**src/rtl/alu_serial_seq_if.sv**
```systemverilog
// alu_serial_seq_if: request/response bundle for the bit-serial ALU controller.
interface alu_serial_seq_if #(parameter int WIDTH = 8);
    logic             in_valid;
    logic             in_ready;
    logic [WIDTH-1:0] a;
    logic [WIDTH-1:0] b;
    logic [1:0]       op;
    logic             out_valid;
    logic             out_ready;
    logic [WIDTH-1:0] result;
    logic             cout;
    logic             overflow;
    logic             zero;
    logic             busy;
    modport master (
        output in_valid, a, b, op, out_ready,
        input  in_ready, out_valid, result, cout, overflow, zero, busy
    );
    modport slave (
        input  in_valid, a, b, op, out_ready,
        output in_ready, out_valid, result, cout, overflow, zero, busy
    );
endinterface

```
**src/rtl/alu_serial_seq.sv**
```systemverilog
// alu_serial_seq: bit-serial WIDTH-bit ALU that runs one alu_1bit slice LSB-first, one bit per cycle.
module alu_1bit (
    input  logic       a,
    input  logic       b,
    input  logic       cin,
    input  logic [1:0] op,
    output logic       r,
    output logic       cout
);
    logic bx;
    always_comb begin
        bx   = op == 2'b11 ? ~b : b;
        r    = op == 2'b00 ? a & b : op == 2'b01 ? a | b : a ^ bx ^ cin;
        cout = op[1] ? (a & bx) | (cin & (a ^ bx)) : 1'b0;
    end
endmodule

module alu_serial_seq #(
    parameter int WIDTH = 8
) (
    input logic          clk,
    input logic          rst_n,
    alu_serial_seq_if.slave bus
);
    localparam int CW = $clog2(WIDTH);
    localparam logic [1:0] IDLE = 2'd0;
    localparam logic [1:0] RUN  = 2'd1;
    localparam logic [1:0] DONE = 2'd2;
    localparam logic [CW-1:0] LAST = CW'(WIDTH - 1);

    logic [1:0]       state;
    logic [WIDTH-1:0] sa;
    logic [WIDTH-1:0] sb;
    logic [WIDTH-2:0] sr;
    logic [1:0]       sop;
    logic             carry;
    logic [CW-1:0]    cnt;
    logic             r;
    logic             c;
    logic [WIDTH-1:0] word;

    alu_1bit u_slice (.a(sa[0]), .b(sb[0]), .cin(carry), .op(sop), .r(r), .cout(c));

    assign word         = {r, sr};
    assign bus.in_ready  = state == IDLE;
    assign bus.out_valid = state == DONE;
    assign bus.busy      = state != IDLE;

    always_ff @(posedge clk) begin
        if (!rst_n) begin
            state        <= IDLE;
            carry        <= 1'b0;
            cnt          <= '0;
            bus.result   <= '0;
            bus.cout     <= 1'b0;
            bus.overflow <= 1'b0;
            bus.zero     <= 1'b1;
        end else if (state == IDLE) begin
            if (bus.in_valid) begin
                sa    <= bus.a;
                sb    <= bus.b;
                sop   <= bus.op;
                carry <= bus.op == 2'b11;
                cnt   <= '0;
                state <= RUN;
            end
        end else if (state == RUN) begin
            sa    <= sa >> 1;
            sb    <= sb >> 1;
            sr    <= word[WIDTH-1:1];
            carry <= c;
            cnt   <= cnt + 1'b1;
            // on the MSB bit, carry is that bit's carry-in, so cin XOR cout is signed overflow
            if (cnt == LAST) begin
                state        <= DONE;
                bus.result   <= word;
                bus.cout     <= c;
                bus.overflow <= sop[1] & (carry ^ c);
                bus.zero     <= word == '0;
            end
        end else begin
            state <= bus.out_ready ? IDLE : DONE;
        end
    end
endmodule

```
**src/flat_wrapper.sv**
```systemverilog
// flat-port wrapper written by rule: the top's interface ports become plain ports
module alu_serial_seq_flat 
#(
    parameter int WIDTH = 8
)
  (clk, rst_n, bus_in_valid, bus_a, bus_b, bus_op, bus_out_ready, bus_in_ready, bus_out_valid, bus_result, bus_cout, bus_overflow, bus_zero, bus_busy);
  alu_serial_seq_if #(.WIDTH(WIDTH)) bus_i ();
  input logic clk;
  input logic rst_n;
  input wire logic [$bits(bus_i.in_valid)-1:0] bus_in_valid;
  input wire logic [$bits(bus_i.a)-1:0] bus_a;
  input wire logic [$bits(bus_i.b)-1:0] bus_b;
  input wire logic [$bits(bus_i.op)-1:0] bus_op;
  input wire logic [$bits(bus_i.out_ready)-1:0] bus_out_ready;
  output wire logic [$bits(bus_i.in_ready)-1:0] bus_in_ready;
  output wire logic [$bits(bus_i.out_valid)-1:0] bus_out_valid;
  output wire logic [$bits(bus_i.result)-1:0] bus_result;
  output wire logic [$bits(bus_i.cout)-1:0] bus_cout;
  output wire logic [$bits(bus_i.overflow)-1:0] bus_overflow;
  output wire logic [$bits(bus_i.zero)-1:0] bus_zero;
  output wire logic [$bits(bus_i.busy)-1:0] bus_busy;
  assign bus_i.in_valid = bus_in_valid;
  assign bus_i.a = bus_a;
  assign bus_i.b = bus_b;
  assign bus_i.op = bus_op;
  assign bus_i.out_ready = bus_out_ready;
  assign bus_in_ready = bus_i.in_ready;
  assign bus_out_valid = bus_i.out_valid;
  assign bus_result = bus_i.result;
  assign bus_cout = bus_i.cout;
  assign bus_overflow = bus_i.overflow;
  assign bus_zero = bus_i.zero;
  assign bus_busy = bus_i.busy;
  alu_serial_seq #(.WIDTH(WIDTH)) u_core (.clk(clk), .rst_n(rst_n), .bus(bus_i));
endmodule
```
**config.mk**
```make
export PLATFORM = ihp-sg13g2
export DESIGN_NAME = alu_serial_seq_flat
export DESIGN_NICKNAME = d
export VERILOG_FILES = /design/src/rtl/alu_serial_seq_if.sv /design/src/rtl/alu_serial_seq.sv /design/src/flat_wrapper.sv
export SDC_FILE = /design/constraint.sdc
export NUM_CORES = 1
export LEC_CHECK = 0
export ABC_AREA = 0
export BUFFER_PORTS_ARGS = -buffer_cell sg13g2_buf_2
export CAP_MARGIN = 20
export CORE_ASPECT_RATIO = 1.1
export CORE_MARGIN = 20
export CORE_UTILIZATION = 30
export DETAILED_ROUTE_END_ITERATION = 10
export SLEW_MARGIN = 20
export SYNTH_ARGS = -nofsm -noshare
export SYNTH_HDL_FRONTEND = slang
export SYNTH_SLANG_ARGS = --single-unit
```
**constraint.sdc**
```tcl
create_clock -name clk -period 1.25 [get_ports clk]
set_input_delay 0.25 -clock clk [delete_from_list [all_inputs] [get_ports clk]]
set_output_delay 0.25 -clock clk [all_outputs]
set_load 0.03 [all_outputs]
```
# [Word-level counts from Yosys, hierarchy flattened]
# Cells that the tools add are included.
[word_totals] elab_cells=63 ff_bits=42 input_bits=22
[classes] n_addsub=1 reduce_logical=11 bitwise_logic=11 eq_ne=8 n_mux=21
[op_table] cell="2-to-1 mux 8 bit" count=6
[op_table] cell="AND reduction 3 bit" count=4
[op_table] cell="2-to-1 mux 2 bit" count=5
[op_table] cell="2-to-1 mux 3 bit" count=3
[op_table] cell="zero test 8 bit" count=1
[op_table] cell="2-to-1 mux 1 bit" count=7
[op_table] cell="== test 2 bit, second input constant" count=3
[op_table] cell="AND 1 bit" count=4
[op_table] cell="== test 2 x 1 -> 1 bit, second input constant" count=2
[op_table] cell="zero test 2 bit" count=2
[op_table] cell="AND reduction 2 bit" count=2
[op_table] cell="nonzero test 2 bit" count=2
[op_table] cell="adder 3 x 1 -> 3 bit, second input constant" count=1
[op_table] cell="== test 3 bit, second input constant" count=1
[op_table] cell="inequality test 3 bit, second input constant" count=1
[op_table] cell="XOR 1 bit" count=3
[op_table] cell="inequality test 2 bit, second input constant" count=1
[op_table] cell="inverter 1 bit" count=2
[op_table] cell="OR 1 bit" count=2

# [Longest topological paths before layout]
# Gate-level depths: netlist of the first run.
[depth] depth_word=8 depth_mapped=6

# [Hierarchy]
# From an unflattened synthesis of the first run, not the netlist that was laid out.
[unflattened] hier_cells=218 hier_area_um2=3864.6
[modules_own_cells] module="alu_serial_seq" area_per_inst_um2=3665.0 n_inst=1 cells_each=199 seq_area_each_um2=2057.5
[modules_own_cells] module="alu_1bit" area_per_inst_um2=199.6 n_inst=1 cells_each=19 seq_area_each_um2=0.0

# [Least setup slack after synthesis of the first run]
# Ideal clock, no wire load.
[synth_timing] kind="register to register" start="register u_core.state[1]" end="register, netlist name u_core.bus.overflow" required_ns=1.124 setup_ns=0.126 t_arrival_ns=0.767 n_path_buf=2 path_slack_ns=0.356 stages_incl_launch_ff=7 cell_sequence="dfrbpq_1 nor2b_2 and4_1 buf_8 buf_16 nand3_1 a21oi_1"
[synth_via] elab_chain_cells=3 elab_cells_between_ends=4
[synth_lines] element="from (decl)" line="alu_serial_seq.sv:31" source="logic [1:0] state;"
[synth_lines] element="from (signal assigned)" line="alu_serial_seq.sv:82" source="state <= bus.out_ready ? IDLE : DONE;"
[synth_lines] element="zero test 2 bit" line="alu_serial_seq.sv:58" source="end else if (state == IDLE) begin"
[synth_lines] element="inverter 1 bit (no line)"
[synth_lines] element="AND reduction 3 bit (no line) (*)"
# Mark *: on every way between the ends. The rest lies on a longest branch, timed or not.
# A chain may end at the register's enable or synchronous reset.

# [Worst setup path in the final report of the first run]
[layout_timing] start="register u_core.state[0]" end="output port bus_in_ready"
[layout_via] elab_chain_cells=1
[layout_lines] element="zero test 2 bit" line="alu_serial_seq.sv:45" source="assign bus.in_ready = state == IDLE;"
[layout_lines] element="to (decl)" line="flat_wrapper.sv:15" source="output wire logic [$bits(bus_i.in_ready)-1:0] bus_in_ready;"
# Every way passes these cells.

==> metrics.txt, run 1 <==
critical path capture point type=output pin; VDD IR max=~13,000 uV; CP Max Fanout=8; total congestion overflow=0; Slowest-stage cell, CP=dfrbpq_1; RSZ-0062 raised after global routing=yes; sequential fraction of the synthesis area=54.52%; Crit. Startpoint=u_core.state[0]; status=completed; Detailed Route WL=6483 um; post-synth cell types=33; period utilization=94.60%; Arrival @ worst endpoint=930 ps; n_taps=0; worst reg2reg path endpoint=u_core.bus.zero; CP max stage delay=180 ps; max-fanout violation count=0; synth-to-layout area growth=19.23%; Worst-path clk slew=50 ps; clk buf depth=2; post-synthesis mux area share=~4.3%; Die Area=23,160 um2; IO Count=36; FF-to-FF setup slack=160 ps; crit-path cells=buf_1 -> nor2_2 -> buf_4 -> buf_2; clk_skew=4.257 ps; largest net degree at the start of global routing=9; ANT nets after route=0; flops & latches, synth=42; Post-Synthesis Cell Area=~3800 um2; CTS tree=built; total CTS buffers=9; FP Rows=30; Max Cap Violations=0; Worst path depth=4; Critical Path End=bus_in_ready; Critical path buffers and inverters=3; Synth Flop Type=dfrbpq_1; area share of xor/xnor cells in the synthesized design=0.7693%; Slew @ Worst Pin=161.2 ps; Vert. Die Dim=approximately 160 um; RD Place Congestion=between 0.5 and 0.6; fin. max-slew vios=0; Initial Util=31.23%; wire per inst=20.78 um; vias per cell=5.237; largest family of logic cells by synthesized area=simple AND/OR/NAND/NOR gates; family with the most delay on the worst path=buffers and inverters; placed wire-length estimate=5010 um; Worst R2R Start=u_core.state[1]; total vias in the final route=approximately 1,600; clock root cell=buf_4; Max Fclk=0.8457 GHz; GRT Util Overall=4.089%; TritonCTS Sinks=42; Clock Latency Late Sink=230 ps; post-synthesis compound-gate area fraction=14.85%; initial DRC count=44; port bufs=35; Tot Pwr=3104 uW; Horiz. Die Dim=146.9 um; hold_buf cts=0; number of global-route vias before repair=1,694; final net count=330; Worst Setup Path Type=flip-flop to output pin; r2r worst-path depth=5; share of post-route cells with drive strength above 1=17.31%; Final min period=about 1200 ps; drt first pass iters=4; Mean Syn Cell Area=17.31 um2; Min-Delay Path Class=input port to flip-flop; required time of the critical path=1000 ps; initial antenna violation count=0; # diodes=0; hold_sp=bus_op[1]; DRC errors left=0; Gate Count Post-Synth=around 220; post-synthesis simple-gate area fraction=19.90%; critical path launch point type=flip-flop; layout filler cell count=812; Final setup viols=0; pwr/cell area=689.9 nW/um2; worst hold slack=~210 ps; leakage=0.4864 uW; H-tree Lvls=3; global-route wire length before repair=10,290 um; Final Hold Viols=0; Slew HR=93.57%; YS warnings=1; core footprint=~12,000 um2
registers in the layout, indices dropped and copies added (netlist names):
signal	flops
u_core.cnt	3
u_core.carry	1
u_core.state	2
u_core.bus.cout	1
u_core.sa	8
u_core.bus.overflow	1
u_core.sop	2
u_core.bus.zero	1
u_core.sr	7
u_core.sb	8
u_core.bus.result	8
synth_stat cells, types with 4 or more instances:
master,number,share of area (%)
buf_2,4,0.96
mux2_1,9,4.3
nand2b_1,11,2.6
nand2_1,17,3.3
dfrbpq_1,42,55
nor2_1,23,4.4
a22oi_1,5,1.4
a21oi_1,44,11
o21ai_1,6,1.4
inv_1,6,0.87
and2_1,16,3.8
timing repair:
item / 4_1_cts / 5_1_grt
resized for setup: 1 / 1
setup endpoints to repair: 1 / 2
setup buffers: 0 / 1
gates cloned: 0 / 0
pin swaps: 0 / 1
metal layers:
metal | up-vias | wire length [um] | track usage, %
Metal5 | - | 0 | 0
Metal3 | 21 | 3071 | 6.850
Metal2 | 697 | 3304 | 9.905
Metal1 | 916 | - | -
Metal4 | 0 | 107 | 0
worst min path at each step:
stage,end,slack [ps],cells after the start
global placement,u_core.bus.overflow,290,2
finish,u_core.sop[1],210,2
detailed placement,u_core.bus.overflow,290,2
global route,u_core.sop[1],190,2
CTS,u_core.sop[1],200,2
floorplan,u_core.sa[7],270,2
cells by family (layout without fill, tap and decap cells):
family / after synthesis / after routing
muxes: 9 / 9
buffers and inverters: 18 / 71
xor gates and xnor gates: 2 / 2
other: 1 / 42
AOI/OAI and AO/OA: 59 / 59
DFF: 42 / 42
and+or+nand+nor: 87 / 87
power by group:
part | internal [uW] | total [uW] | switching (uW)
Sequential | 2050 | 2170 | 116
Clock | 279 | 594 | 315
Combinational | 176 | 342 | 166
Total | 2510 | 3100 | 597
through the flow:
step	cells	utilization [%]	TNS, ps	instance area (um2)	setup WS [ps]
after floorplan	259	-	0	4072	356.2
after global placement	296	35.77	0	4322	139.4
after detailed placement	296	35.77	0	4322	137.1
after CTS	311	37.13	0	4487	25.91
after global routing	312	37.24	-19.94	4500	-19.94
final	312	37.24	0	4500	67.50
layout make-up:
| type | instances | area (um2) | area share [%] |
|---|---|---|---|
| timing repair buffer | 48 | 422.8 | 9.395 |
| sequential | 42 | 2058 | 45.73 |
| inverter | 8 | 47.17 | 1.048 |
| clock buffer | 9 | 130.6 | 2.903 |
| multi-input combinational | 157 | 1504 | 33.43 |
| clock inverter | 6 | 32.66 | 0.7258 |
| tie | 42 | 304.8 | 6.774 |
placed cells by master (no fill, tap or decap), drive strengths merged:
cell,count
a221oi,1
and4,1
nand2,18
dfrbpq,42
a22oi,5
and2,16
and3,1
xor2,2
a21oi,44
nor4,1
buf,57
nand2b,11
inv,14
mux2,9
nor3,3
nand3,3
or2,2
nand3b,1
tiehi,42
a21o,3
nand4,2
o21ai,6
nor2,25
nor2b,3
No activity file was read; power rests on OpenSTA's default activity.
==> run 2, diff against run 1 <==
Settings changed: REMOVE_ABC_BUFFERS from default to 1, SETUP_SLACK_MARGIN from default to 0.5.
==> run 2 against run 1 <==
Effect of this change:
- clock power shrank 0.7%
- critical path type unchanged
- critical path depth unchanged
- final area up 22%
- highest routed layer unchanged
- critical endpoint unchanged
- non-clock buffer count increased by 44
- die area stayed put
- largest cell class unchanged
- largest power group unchanged
==> metrics.txt, run 2 (same netlist as run 1, synthesis figures left out) <==
TritonCTS Sinks=42; Vert. Die Dim=157.6 um; pwr/cell area=between 500 and 600 nW/um2; Initial Util=31.23%; global-route wire length before repair=10,790 um; fin. max-slew vios=0; Final setup viols=0; FF-to-FF setup slack=170 ps; largest net degree at the start of global routing=9; most common cell after layout, fill and taps aside=tiehi; synth-to-layout area growth=45.58%; port bufs=35; clk buf depth=2; GRT Util Overall=4.207%; final net count=374; IO Count=36; Placed Instances=299; # diodes=0; vias per cell=5.028; Max Cap Violations=0; Clock Latency Late Sink=230 ps; Min-Delay Path Class=input port to flip-flop; fin area=5494 um2; Worst Setup Path Type=flip-flop to output pin; Slew HR=between 90% and 100%; area post-placement=between 4000 and 5000 um2; initial antenna violation count=0; Arrival @ worst endpoint=approximately 840 ps; n_taps=0; Int Pwr=2589 uW; period utilization=87.33%; wire per inst=20.08 um; final cell count without fillers=between 300 and 400; sw power=~630 uW; hold_buf cts=0; VDD IR max=6128 uV; Die Area=23,160 um2; H-tree Lvls=3; Detailed Route WL=around 7100 um; initial DRC count=99; critical path launch point type=flip-flop; Critical Path End=bus_in_ready; worst reg2reg path endpoint=u_core.bus.overflow; Slew @ Worst Pin=203.0 ps; switching fraction of total power=19.61%; critical path capture point type=output pin; RSZ-0062 raised after global routing=yes; required time of the critical path=1000 ps; Tot Pwr=3222 uW; FP Rows=30; Crit. Startpoint=u_core.state[0]; largest registers=u_core.bus.result x8, u_core.sa x8, u_core.sb x8; total congestion overflow=0; total vias in the final route=1,790; layout filler cell count=around 730; commonest cells after routing, fill and taps aside=tiehi (42), buf_1 (34), a21oi_1 (30); CTS tree=built; clock root cell=buf_4; leakage=0.4513 uW; Worst-path clk slew=50 ps; sequential power share=67.8%; clock power share=18.3%; Horiz. Die Dim=146.9 um; r2r worst-path depth=6; core footprint=12,080 um2; Final min period=1092 ps; CP Max Fanout=4; setup tns final=0 ps; ANT nets after route=0; Comb pwr share=13.9%; share of post-route cells with drive strength above 1=33.15%; max-fanout violation count=0; Final Hold Viols=0; Max Fclk=0.9161 GHz; Util after Layout=a little under half; status=completed; DRC errors left=0; RD Place Congestion=between 0.5 and 0.6; Worst R2R Start=u_core.state[0]; placed wire-length estimate=~4700 um; total CTS buffers=9; clk_skew=3.685 ps; drt first pass iters=4; number of global-route vias before repair=1,835
-- run 2: cell types whose count changed in the layout (fill, tap and decap cells not counted), moves of 14 or more --
cell / before / now
dfrbpq_1: 42 / 27
buf_8: 0 / 26
dfrbpq_2: 0 / 15
a21oi_2: 0 / 14
a21oi_1: 44 / 30
buf_1: 10 / 34
-- run 2: cell type report --
class	instances	area [um2]	area share, %
clock inverter	6	32.66	0.5945
sequential	42	2085	37.95
timing repair buffer	92	1259	22.92
clock buffer	9	130.6	2.378
multi-input combinational	157	1631	29.69
inverter	8	50.80	0.9247
tie	42	304.8	5.548
-- run 2: how the worst min path moves through the flow --
| stage | depth (start not counted) | to | start |
|---|---|---|---|
| 2_1_floorplan | 2 | u_core.sa[7] | u_core.sa[7] |
| 3_3_place_gp | 2 | u_core.sa[1] | u_core.sa[1] |
| 5_1_grt | 2 | u_core.sop[1] | bus_op[1] |
| 4_1_cts | 2 | u_core.sop[1] | bus_op[1] |
| 6_report | 2 | u_core.sop[1] | bus_op[1] |
| 3_5_place_dp | 2 | u_core.sa[4] | u_core.sa[4] |
-- run 2: timing repair --
item,4_1_cts,5_1_grt
setup buffers,30,12
endpoints found under the setup margin,56,56
gates resized for setup,81,31
endpoints found under the hold margin,0,0
pin swaps,17,26
cloned,0,0
-- run 2: stage by stage --
step | worst slack, ps | hold slack, ps
6_report | 158.4 | 211.0
5_1_grt | 104.6 | 188.4
4_1_cts | 171.4 | 198.9
3_5_place_dp | 110.3 | 296.3
3_3_place_gp | 144.1 | 292.1
2_1_floorplan | 92.40 | 274.3
-- run 2: power by group through the flow --
stage	Sequential, uW	Combinational [uW]	Clock, uW
floorplan	2150	254	0
global placement	2190	327	0
detailed placement	2190	334	0
finish	2180	449	590
global route	2200	495	661
CTS	2180	400	612
-- run 2: critical path, cell delays in order (launching register included) --
cell,delay [ps]
dfrbpq_2,210
buf_8,80
nor2_2,130
buf_8,120
buf_16,70
-- run 2: per-layer routing --
layer | global-route usage, % | share of wire (%) | wire length, um
Metal5 | 0 | 0 | 0
Metal3 | 6.593 | 44 | 3133
Metal2 | 10.81 | 55 | 3959
Metal4 | 0 | 0.78 | 56
